File: config.mk
export PLATFORM = ihp-sg13g2
export DESIGN_NAME = req_grant_sequencer_flat
export DESIGN_NICKNAME = d
export VERILOG_FILES = /design/src/rtl/req_grant_sequencer_if.sv /design/src/rtl/req_grant_sequencer.sv /design/src/flat_wrapper.sv
export SDC_FILE = /design/constraint.sdc
export NUM_CORES = 1
export LEC_CHECK = 0
export BUFFER_PORTS_ARGS = -buffer_cell sg13g2_buf_2
export CORE_UTILIZATION = 47
export CTS_CLUSTER_SIZE = 7
export DETAILED_ROUTE_END_ITERATION = 8
export PLACE_DENSITY_LB_ADDON = 0.25
export SYNTH_ARGS = -nofsm -noshare
export SYNTH_HDL_FRONTEND = slang
export SYNTH_SLANG_ARGS = --single-unit
export TNS_END_PERCENT = 5
File: constraint.sdc
create_clock -name clk -period 3.25 [get_ports clk]
set_input_delay 0.325 -clock clk [delete_from_list [all_inputs] [get_ports clk]]
set_output_delay 0.325 -clock clk [all_outputs]
set_load 0.005 [all_outputs]
File: src/rtl/req_grant_sequencer_if.sv
// Request/grant bundle between request sources, the sequencer and its consumer.
// Carries merge_cnt_o only when REQ_MERGE_CNT_EN is defined.
interface req_grant_sequencer_if #(
  parameter int unsigned WIDTH = 8
);
  localparam int unsigned IDX_W = $clog2(WIDTH);

  logic [WIDTH-1:0] req_i;
  logic [WIDTH-1:0] pend_o;
  logic             gnt_valid_o;
  logic [WIDTH-1:0] gnt_onehot_o;
  logic [IDX_W-1:0] gnt_idx_o;
  logic             gnt_ready_i;
`ifdef REQ_MERGE_CNT_EN
  logic [7:0]       merge_cnt_o;
`endif

  modport master (
    input  req_i,
    input  gnt_ready_i,
    output pend_o,
    output gnt_valid_o,
    output gnt_onehot_o,
`ifdef REQ_MERGE_CNT_EN
    output merge_cnt_o,
`endif
    output gnt_idx_o
  );

  modport slave (
    output req_i,
    output gnt_ready_i,
    input  pend_o,
    input  gnt_valid_o,
    input  gnt_onehot_o,
`ifdef REQ_MERGE_CNT_EN
    input  merge_cnt_o,
`endif
    input  gnt_idx_o
  );
endinterface

File: src/rtl/req_grant_sequencer.sv
// Sticky request collector that grants the lowest pending bit over valid/ready.
// Optional saturating merge counter enabled by REQ_MERGE_CNT_EN.
module req_grant_sequencer #(
  parameter int unsigned WIDTH = 8
) (
  input logic                   clk,
  input logic                   rst,
  req_grant_sequencer_if.master bus
);
  localparam int unsigned IDX_W = $clog2(WIDTH);

  typedef enum logic {StIdle, StOffer} state_e;

  state_e           state_q;
  logic [WIDTH-1:0] pend_q, pend_d;
  logic [WIDTH-1:0] onehot_q;
  logic [IDX_W-1:0] idx_q;
  logic             valid_q;

  logic             accept;
  logic [WIDTH-1:0] retire, rem, cand, sel_onehot;
  logic [IDX_W-1:0] sel_idx;

  assign accept = valid_q & bus.gnt_ready_i;
  assign retire = accept ? onehot_q : '0;
  // Set wins over retire so a same-cycle re-request stays pending.
  assign pend_d = (pend_q & ~retire) | bus.req_i;
  assign rem    = pend_q & ~onehot_q;
  assign cand   = (state_q == StIdle) ? pend_q : rem;
  assign sel_onehot = cand & (-cand);

  always_comb begin
    sel_idx = '0;
    for (int i = int'(WIDTH) - 1; i >= 0; i--) begin
      if (cand[i]) sel_idx = IDX_W'(i);
    end
  end

  always_ff @(posedge clk) begin
    if (rst) begin
      state_q  <= StIdle;
      pend_q   <= '0;
      onehot_q <= '0;
      idx_q    <= '0;
      valid_q  <= 1'b0;
    end else begin
      pend_q <= pend_d;
      unique case (state_q)
        StIdle: begin
          if (|pend_q) begin
            onehot_q <= sel_onehot;
            idx_q    <= sel_idx;
            valid_q  <= 1'b1;
            state_q  <= StOffer;
          end
        end
        StOffer: begin
          if (accept) begin
            if (|rem) begin
              onehot_q <= sel_onehot;
              idx_q    <= sel_idx;
            end else begin
              onehot_q <= '0;
              idx_q    <= '0;
              valid_q  <= 1'b0;
              state_q  <= StIdle;
            end
          end
        end
        default: state_q <= StIdle;
      endcase
    end
  end

  assign bus.pend_o       = pend_q;
  assign bus.gnt_valid_o  = valid_q;
  assign bus.gnt_onehot_o = onehot_q;
  assign bus.gnt_idx_o    = idx_q;

`ifdef REQ_MERGE_CNT_EN
  logic [7:0]       merge_cnt_q;
  logic [WIDTH-1:0] absorb;
  logic [5:0]       merge_inc;
  logic [8:0]       merge_sum;

  assign absorb = bus.req_i & pend_q & ~retire;

  always_comb begin
    merge_inc = '0;
    for (int i = 0; i < int'(WIDTH); i++) begin
      merge_inc = merge_inc + 6'(absorb[i]);
    end
  end

  assign merge_sum = {1'b0, merge_cnt_q} + {3'b000, merge_inc};

  always_ff @(posedge clk) begin
    if (rst) begin
      merge_cnt_q <= '0;
    end else begin
      merge_cnt_q <= merge_sum[8] ? 8'hff : merge_sum[7:0];
    end
  end

  assign bus.merge_cnt_o = merge_cnt_q;
`endif
endmodule

File: src/flat_wrapper.sv
// flat-port wrapper written by rule: the top's interface ports become plain ports
module req_grant_sequencer_flat 
#(
  parameter int unsigned WIDTH = 8
)
  (clk, rst, bus_req_i, bus_gnt_ready_i, bus_pend_o, bus_gnt_valid_o, bus_gnt_onehot_o, bus_gnt_idx_o);
  req_grant_sequencer_if #(.WIDTH(WIDTH)) bus_i ();
  input logic clk;
  input logic rst;
  input wire logic [$bits(bus_i.req_i)-1:0] bus_req_i;
  input wire logic [$bits(bus_i.gnt_ready_i)-1:0] bus_gnt_ready_i;
  output wire logic [$bits(bus_i.pend_o)-1:0] bus_pend_o;
  output wire logic [$bits(bus_i.gnt_valid_o)-1:0] bus_gnt_valid_o;
  output wire logic [$bits(bus_i.gnt_onehot_o)-1:0] bus_gnt_onehot_o;
  output wire logic [$bits(bus_i.gnt_idx_o)-1:0] bus_gnt_idx_o;
  assign bus_i.req_i = bus_req_i;
  assign bus_i.gnt_ready_i = bus_gnt_ready_i;
  assign bus_pend_o = bus_i.pend_o;
  assign bus_gnt_valid_o = bus_i.gnt_valid_o;
  assign bus_gnt_onehot_o = bus_i.gnt_onehot_o;
  assign bus_gnt_idx_o = bus_i.gnt_idx_o;
  req_grant_sequencer #(.WIDTH(WIDTH)) u_core (.clk(clk), .rst(rst), .bus(bus_i));
endmodule
==> results_dict.tcl, run 1 <==
set metrics [dict create \
    worstPathRequired_ns 3.30 \
    status "finished clean" \
    cpMostUsedCell "buf_1" \
    cap_violations 0 \
    drt-total-wl_mm 4.32 \
    clk_pin_slew_worst_paths_ns 0.07 \
    pre_cts_ws_ns 1.74 \
    synth_compound_area_frac 0.155 \
    ys_ff_latch 21 \
    synthSimpleGateAreaFrac 0.296 \
    critPathArrivalTime_ns 1.61 \
    yosysUniqueCellTypes 24 \
    grt_pass1_wl_mm 7.16 \
    fin_tns_setup_ns 0 \
    worst_slack_ns 1.69 \
    cts_resized 0 \
    crit_path_max_incr_delay_ns 0.31 \
    fin_skew_ns 0.00498 \
    ir_drop_v 0.00128 \
    area_growth_pct 20.4 \
    swShare 0.188 \
    drc 0 \
    synth.top_cells.by_area "dfrbpq_1 (49%), nand2_1 (6.2%), a21oi_1 (5.6%)" \
    hold_buffers 0 \
    viasPerCell 5.68 \
    critPathKind "reg -> reg" \
    pwr-share-clk 0.168 \
    yosys-top-cells-count "dfrbpq_1 (21), nand2_1 (18), nor2_1 (14)" \
    end_kind "flop" \
    post_dp_cell_area_mm2 0.00248 \
    tritoncts "built" \
    tightestPinTransition_ns 0.377 \
    slowest_stage "nand4_1" \
    avgRoutedWirePerCell_um 22.3 \
    ys_warn_count 1 \
    netlist_area_mm2 0.00211 \
    finalMaxSlewViolations 0 \
    synth_comb_area_leader "simple AND/OR/NAND/NOR gates" \
    grt_usage 0.0624 \
    ios 31 \
    start_util 0.493 \
    synth.most_common_cell "dfrbpq_1" \
    synthFlopType "dfrbpq_1" \
    die-height_um 102 \
    place_congestion 0.474 \
    yosysTopAreaCellShare 0.487 \
    port_buffers 30 \
    die_w_um 102 \
    die_area_mm2 0.0104 \
    clock_latency_ns 0.19 \
    multiInputGateArea_um2 951 \
    cellLeakagePower_uw 0.114 \
    power_frac_comb 0.113 \
    final-seq-area_mm2 0.00103 \
    hold_class "in -> reg" \
    drt-initial-drc-count 108 \
    max_freq_mhz 639 \
    n_tap_cell 0 \
    p_per_area_mw_per_mm2 205 \
    yosysTopAreaCell "dfrbpq_1" \
    avgSynthCellArea_um2 15.6 \
    post-cts-setup-buffers 0 \
    diodes 0 \
    postSynthCellCount 135 \
    cp_max_fo 8 \
    fillerInstances 266 \
    ant_nets 0 \
    cp-start-kind "flop" \
    yosys.area_share.xor_xnor 0 \
    finalCritPeriodShare 0.481 \
    stdcell_area_mm2 0.00254 \
    synth_mux_area_frac 0 \
    nets 204 \
    cts_root_buf "buf_2" \
    rows 17 \
    antenna_found_initial 0 \
    drt-pass1-iter-count 4 \
    drv_fanout 0 \
    globalRouteOverflowTotal 0 \
    clock_sinks 21 \
    design.core.area_mm2 0.00429 \
    drive_gt1_frac 0.201 \
    clockBufferDepth 2 \
    maxSlewHeadroom 0.850 \
    period_needed_ns 1.56 \
    internal-power_uw 422 \
    grt_max_degree 9 \
    grt_pass1_vias 1128 \
    cts_max_level 2 \
    via_count 1101 \
    setup_violations 0 \
    rsz0062_at_grt "no" \
    p_switching_uw 98.1 \
    p_seq_frac 0.719 \
    yosysSeqAreaShare 0.487 \
    dpl.hpwl_mm 3.47 \
    crit_chain "nor4_2, nand4_1, nand2_2, buf_1, buf_1, nor2_1, a221oi_1" \
    final_hold_viol_count 0 \
    cts_buffers 5 \
]
==> path summary, 6_finish.rpt <==
path         depth (start not counted)  slack, ns               startpoint                 endpoint
max                                  7       1.69     u_core.bus.pend_o[3]  u_core.bus.gnt_idx_o[0]
min                                  3       0.29             bus_req_i[0]     u_core.bus.pend_o[0]
max reg2reg                          7       1.69     u_core.bus.pend_o[3]  u_core.bus.gnt_idx_o[0]
min reg2reg                          2       0.31  u_core.bus.gnt_idx_o[1]  u_core.bus.gnt_idx_o[1]
==> kinds of logic after synthesis <==
| group | Yosys count |
|---|---|
| other | 1 |
| DFF | 21 |
| AOI/OAI and AO/OA | 32 |
| and+or+nand+nor | 70 |
| buffers and inverters | 11 |
==> power groups by stage <==
stage	Combinational, µW	Sequential [µW]	Clock [µW]
floorplan	39.8	377	0
detailed placement	57.9	380	0
global route	66.0	375	104
finish	58.7	374	87.7
global placement	57.0	379	0
CTS	58.3	374	92.0
==> area by class of cell <==
cell class | count | area share
tie | 21 | 0.0600
inverter | 6 | 0.0128
clock inverter | 3 | 0.00642
timing repair buffer | 36 | 0.124
multi-input combinational | 102 | 0.374
clock buffer | 5 | 0.0178
sequential | 21 | 0.405
==> metal layers <==
layer	vias up	track usage	wire length (µm)
Metal5	-	0	0
Metal4	0	0	185
Metal3	45	0.0887	1760
Metal2	477	0.173	2370
Metal1	579	-	-
==> critical path, delay by kind of cell, from the launching register on <==
kind,cells,cell delay [ns]
buffers and inverters,2,0.33
flip-flops,1,0.25
AO/OA/AOI/OAI,1,0.14
AND/OR/NAND/NOR,4,0.69
==> flip-flops by register name (all words and copies together) (netlist names) <==
| signal | count |
|---|---|
| u_core.bus.gnt_onehot_o | 8 |
| u_core.bus.gnt_valid_o | 1 |
| u_core.bus.pend_o | 8 |
| u_core.state_q | 1 |
| u_core.bus.gnt_idx_o | 3 |
==> layout by cell type, fill, tap and decap left out <==
cell / synthesis / final
buf_1: 2 / 6
a21o_1: 5 / 5
nand2_2: 3 / 3
nand3_1: 4 / 4
nand2_1: 18 / 18
buf_2: 1 / 35
tiehi: 1 / 21
a22oi_1: 4 / 4
nor4_2: 1 / 1
nor2_1: 14 / 14
inv_1: 6 / 9
nor4_1: 4 / 4
nor2b_1: 7 / 7
dfrbpq_1: 21 / 21
and2_1: 6 / 6
nor3_1: 3 / 3
nand4_1: 2 / 2
a221oi_1: 2 / 2
nand2b_1: 3 / 3
nand3b_1: 5 / 5
o21ai_1: 8 / 8
a21oi_1: 13 / 13
==> stage by stage <==
stage / utilization / hold slack (ns) / cells / total power, µW
2_1_floorplan: - / 0.278 / 155 / 417
6_report: 0.593 / 0.287 / 194 / 521
3_3_place_gp: 0.579 / 0.290 / 186 / 436
4_1_cts: 0.593 / 0.278 / 194 / 524
5_1_grt: 0.593 / 0.264 / 194 / 545
3_5_place_dp: 0.579 / 0.291 / 186 / 438
No activity file was read; power rests on OpenSTA's default activity.
==> run 2: changes to the inputs <==
Clock period 3.25 ns to 1.4 ns, I/O delays scaled along.
==> run 2 against run 1 <==
Worst setup slack got worse by 1.5 ns; wire length shrank 1.0%; count of clock-buffer cells in the layout unchanged; total power up 130%; final cell count increased by 1.5%; worst hold slack lost 0.20 ns; die area unchanged; combinational power up 140%; first-iteration DRC count shrank 37%.
==> results_dict.tcl, run 2 (same netlist as run 1, synthesis figures left out) <==
set metrics [dict create \
    status "finished clean" \
    n_tap_cell 0 \
    rsz0062_at_grt "no" \
    metal3RoutedLength_mm 1.81 \
    post-cts-setup-buffers 0 \
    crit_family "simple AND/OR/NAND/NOR gates" \
    ir_drop_v 0.00525 \
    wl_metal2_mm 2.33 \
    cellLeakagePower_uw 0.112 \
    avgRoutedWirePerCell_um 21.7 \
    rows 17 \
    slowest_stage "dfrbpq_1" \
    critPathArrivalTime_ns 1.25 \
    drt-pass1-iter-count 6 \
    globalRouteOverflowTotal 0 \
    cts_buffers 5 \
    port_buffers 30 \
    grt_pass1_wl_mm 7.24 \
    fin_skew_ns 0.00623 \
    die_w_um 102 \
    maxSlewHeadroom 0.921 \
    clk_pin_slew_worst_paths_ns 0.07 \
    finalMaxSlewViolations 0 \
    setup_violations 0 \
    cts_max_level 2 \
    crit_chain "nor4_2, nand4_1, nand2_2, buf_1, nor2_1, a221oi_1" \
    final-seq-area_mm2 0.00103 \
    multiInputGateArea_um2 951 \
    die_area_mm2 0.0104 \
    grt_usage 0.0633 \
    drc 0 \
    area_growth_pct 21.4 \
    critical_path_buf_inv_count 1 \
    cap_violations 0 \
    ios 31 \
    final_hold_viol_count 0 \
    dr_wl_metal4_um 143 \
    clockBufferDepth 2 \
    cp-start-kind "flop" \
    die-height_um 102 \
    nets 207 \
    cp_max_fo 8 \
    hold_class "in -> reg" \
    drt-initial-drc-count 68 \
    crit_path_max_incr_delay_ns 0.26 \
    dpl.hpwl_mm 3.41 \
    start_util 0.493 \
    fillerInstances 261 \
    worstPathRequired_ns 1.46 \
    place_congestion 0.475 \
    design.core.area_mm2 0.00429 \
    ant_nets 0 \
    antenna_found_initial 0 \
    period_needed_ns 1.19 \
    hold_buffers 0 \
    cts_resized 0 \
    max_freq_mhz 841 \
    tightestPinTransition_ns 0.197 \
    drt-total-wl_mm 4.28 \
    diodes 0 \
    fin_tns_setup_ns 0 \
    power_uw 1220 \
    cts_root_buf "buf_2" \
    grt_max_degree 9 \
    clock_latency_ns 0.20 \
    layout_common_cells "buf_2 (35), dfrbpq_1 (21), tiehi (21)" \
    tritoncts "built" \
    finalCritPeriodShare 0.850 \
    via_count 1106 \
    p_per_area_mw_per_mm2 474 \
    drive_gt1_frac 0.198 \
    end_kind "flop" \
    clock_sinks 21 \
    critPathKind "reg -> reg" \
    viasPerCell 5.61 \
    layout_commonest_cell "buf_2" \
    grt_pass1_vias 1131 \
    drv_fanout 0 \
]
[run 2: where the power goes]
| part | switching [µW] | internal [µW] |
|---|---|---|
| Clock | 131 | 77.8 |
| Combinational | 75.3 | 62.5 |
| Sequential | 27.1 | 841 |
[run 2: worst min-delay path: stages]
cell     delay (ns)
buf_2          0.06
a21oi_1        0.04
nor2_1         0.03
[run 2: layer usage]
| layer | global-route usage | part of all wire |
|---|---|---|
| Metal3 | 0.0925 | 0.42 |
| Metal2 | 0.170 | 0.54 |
| Metal5 | 0 | 0 |
| Metal4 | 0.00188 | 0.033 |
[run 2: path summary, 6_finish.rpt]
kind | start | endpoint | slack, ns | cells after the start
max | u_core.bus.pend_o[2] | u_core.bus.gnt_idx_o[0] | 0.21 | 6
min | bus_req_i[3] | u_core.bus.pend_o[3] | 0.09 | 3
max reg2reg | u_core.bus.pend_o[2] | u_core.bus.gnt_idx_o[0] | 0.21 | 6
min reg2reg | u_core.bus.gnt_valid_o | u_core.bus.gnt_valid_o | 0.30 | 2
[run 2: cell type report]
type | count | area share
Timing Repair Buffer | 39 | 0.132
Sequential cell | 21 | 0.401
Multi-Input combinational cell | 102 | 0.371
Inverter | 6 | 0.0127
Tie cell | 21 | 0.0594
Clock inverter | 3 | 0.00637
Clock buffer | 5 | 0.0177
[run 2: through the flow]
| stage | setup slack [ns] | cell area (µm²) | cells | hold slack, ns | utilization |
|---|---|---|---|---|---|
| final | 0.210 | 2560 | 197 | 0.0904 | 0.598 |
| after global routing | 0.0942 | 2560 | 197 | 0.0595 | 0.598 |
| after CTS | 0.232 | 2560 | 197 | 0.0784 | 0.598 |
| after detailed placement | 0.261 | 2500 | 189 | 0.288 | 0.584 |
| after global placement | 0.259 | 2500 | 189 | 0.286 | 0.584 |
| after floorplan | 0.316 | 2260 | 155 | 0.235 | - |
==> run 3: changes to the inputs <==
Clock period 1.4 ns to 1.2 ns, I/O delays scaled along.
==> run 3 against run 2 <==
Die area did not move; clock power rose by 18%; count of clock-buffer cells in the layout did not move; combinational power rose by 28%; utilization rose by 1.6 points; clock skew rose by 0.0013 ns; sequential power rose by 15%; critical path depth did not move; wire length fell by 2.0%; non-clock buffer count rose by 8; global-route usage fell by 0.31 points; maximum frequency rose by 5.7%; highest routed layer unchanged.
==> results_dict.tcl, run 3 (same netlist as run 1, synthesis figures left out) <==
set metrics [dict create \
    status "finished clean" \
    drive_gt1_frac 0.210 \
    r2r-end "u_core.bus.gnt_onehot_o[5]" \
    min-delay-start "bus_req_i[3]" \
    drt-pass1-iter-count 4 \
    metal3RoutedLength_mm 1.84 \
    drt-total-wl_mm 4.19 \
    fin_skew_ns 0.00752 \
    layout_commonest_cell "buf_2" \
    clk_pin_slew_worst_paths_ns 0.07 \
    clock_sinks 21 \
    place_congestion 0.491 \
    ir_drop_v 0.00354 \
    dpl.hpwl_mm 3.47 \
    design.core.area_mm2 0.00429 \
    crit_family "simple AND/OR/NAND/NOR gates" \
    avgRoutedWirePerCell_um 20.5 \
    diodes 0 \
    setup_violations 0 \
    grt_pass1_wl_mm 6.97 \
    placedCellCount 197 \
    p_seq_frac 0.704 \
    viasPerCell 5.36 \
    port_buffers 30 \
    hold_depth 3 \
    post-cts-setup-buffers 0 \
    pwr-share-clk 0.172 \
    wl_metal2_mm 2.30 \
    maxSlewHeadroom 0.925 \
    power_frac_comb 0.124 \
    hold_path_end "u_core.bus.pend_o[3]" \
    cap_violations 0 \
    hold_class "in -> reg" \
    swShare 0.192 \
    max_freq_mhz 888 \
    finalMaxSlewViolations 0 \
    drt-initial-drc-count 102 \
    rr_startpoint "u_core.bus.pend_o[3]" \
    ant_nets 0 \
    p_switching_uw 274 \
    drv_fanout 0 \
    antenna_found_initial 0 \
    crit_path_max_incr_delay_ns 0.25 \
    fin_util 0.614 \
    ios 31 \
    grt_max_degree 9 \
    die_w_um 102 \
    critical_path_buf_inv_count 1 \
    tightestPinTransition_ns 0.188 \
    fin_cells 205 \
    layout_common_cells "buf_2 (37), tiehi (21), dfrbpq_1 (20)" \
    internal-power_uw 1150 \
    critPathArrivalTime_ns 1.20 \
    cp-start-kind "flop" \
    die-height_um 102 \
    clock_latency_ns 0.20 \
    clockBufferDepth 2 \
    n_tap_cell 0 \
    slowest_stage "dfrbpq_1" \
    rsz0062_at_grt "yes" \
    dr_wl_metal4_um 56 \
    worstPathRequired_ns 1.27 \
    nets 215 \
    critPathKind "reg -> reg" \
    reg2reg_slack_ns 0.07 \
    fillerInstances 240 \
    rows 17 \
    cts_buffers 5 \
    cellLeakagePower_uw 0.113 \
    p_per_area_mw_per_mm2 542 \
    final_hold_viol_count 0 \
    rr_worst_depth 6 \
    crit_chain "nor4_2, nand4_1, nand2_2, buf_2, nand3b_1, o21ai_1" \
    drc 0 \
    via_count 1099 \
    grt_pass1_vias 1159 \
    die_area_mm2 0.0104 \
    tritoncts "built" \
    period_needed_ns 1.13 \
    area_growth_pct 24.7 \
    globalRouteOverflowTotal 0 \
    cp_max_fo 7 \
    end_kind "flop" \
    cts_root_buf "buf_2" \
    finalCritPeriodShare 0.938 \
    grt_usage 0.0603 \
    start_util 0.493 \
    cts_max_level 2 \
]
-- run 3: through the flow --
step / hold WS [ns] / total power (µW) / worst slack, ns / area, µm² / TNS [ns]
2_1_floorplan: 0.215 / 1130 / 0.116 / 2260 / 0
3_3_place_gp: 0.281 / 1190 / 0.110 / 2560 / 0
3_5_place_dp: 0.287 / 1190 / 0.0621 / 2560 / 0
4_1_cts: 0.0679 / 1430 / 0.0419 / 2620 / 0
5_1_grt: 0.0469 / 1490 / -0.00397 / 2630 / -0.00397
6_report: 0.0748 / 1430 / 0.0743 / 2630 / 0
-- run 3: power by group through the flow --
stage | sequential [µW] | clock [µW] | combinational, µW
2_1_floorplan | 1020 | 0 | 108
3_3_place_gp | 1020 | 0 | 172
3_5_place_dp | 1020 | 0 | 174
4_1_cts | 1000 | 254 | 175
5_1_grt | 1010 | 287 | 199
6_report | 1000 | 246 | 177
-- run 3: worst max-delay path by stage --
stage | cells past startpoint | to | from
final | 6 | u_core.bus.gnt_onehot_o[5] | u_core.bus.pend_o[3]
after global routing | 5 | u_core.bus.gnt_onehot_o[7] | u_core.state_q
after CTS | 6 | u_core.bus.gnt_onehot_o[5] | u_core.bus.pend_o[3]
after detailed placement | 6 | u_core.bus.gnt_onehot_o[5] | u_core.bus.pend_o[3]
after global placement | 5 | u_core.bus.gnt_idx_o[2] | u_core.bus.pend_o[3]
after floorplan | 6 | u_core.bus.gnt_onehot_o[7] | u_core.state_q
-- run 3: timing repair --
item,4_1_cts,5_1_grt
hold buffers,0,0
resized for setup,0,4
endpoints found under the setup margin,0,9
-- run 3: area by class of cell --
cell class,count,area [µm²],area share
sequential,21,1030,0.391
multi-input combinational,102,956,0.363
timing repair buffer,47,399,0.152
tie,21,152,0.0579
clock buffer,5,45.4,0.0172
inverter,6,32.7,0.0124
clock inverter,3,16.3,0.00620
-- run 3: routing by layer --
layer / GRT usage / vias up / share of wire
Metal1: - / 600 / -
Metal2: 0.153 / 485 / 0.55
Metal3: 0.0956 / 14 / 0.44
Metal4: 0 / 0 / 0.013
Metal5: 0 / - / 0
-- run 3: worst register-to-register path: cells and delay by family, from the launching register on --
family,cells,stage delay (ns)
AOI/OAI and AO/OA,1,0.05
and+or+nand+nor,4,0.56
buffers and inverters,1,0.13
DFF,1,0.25
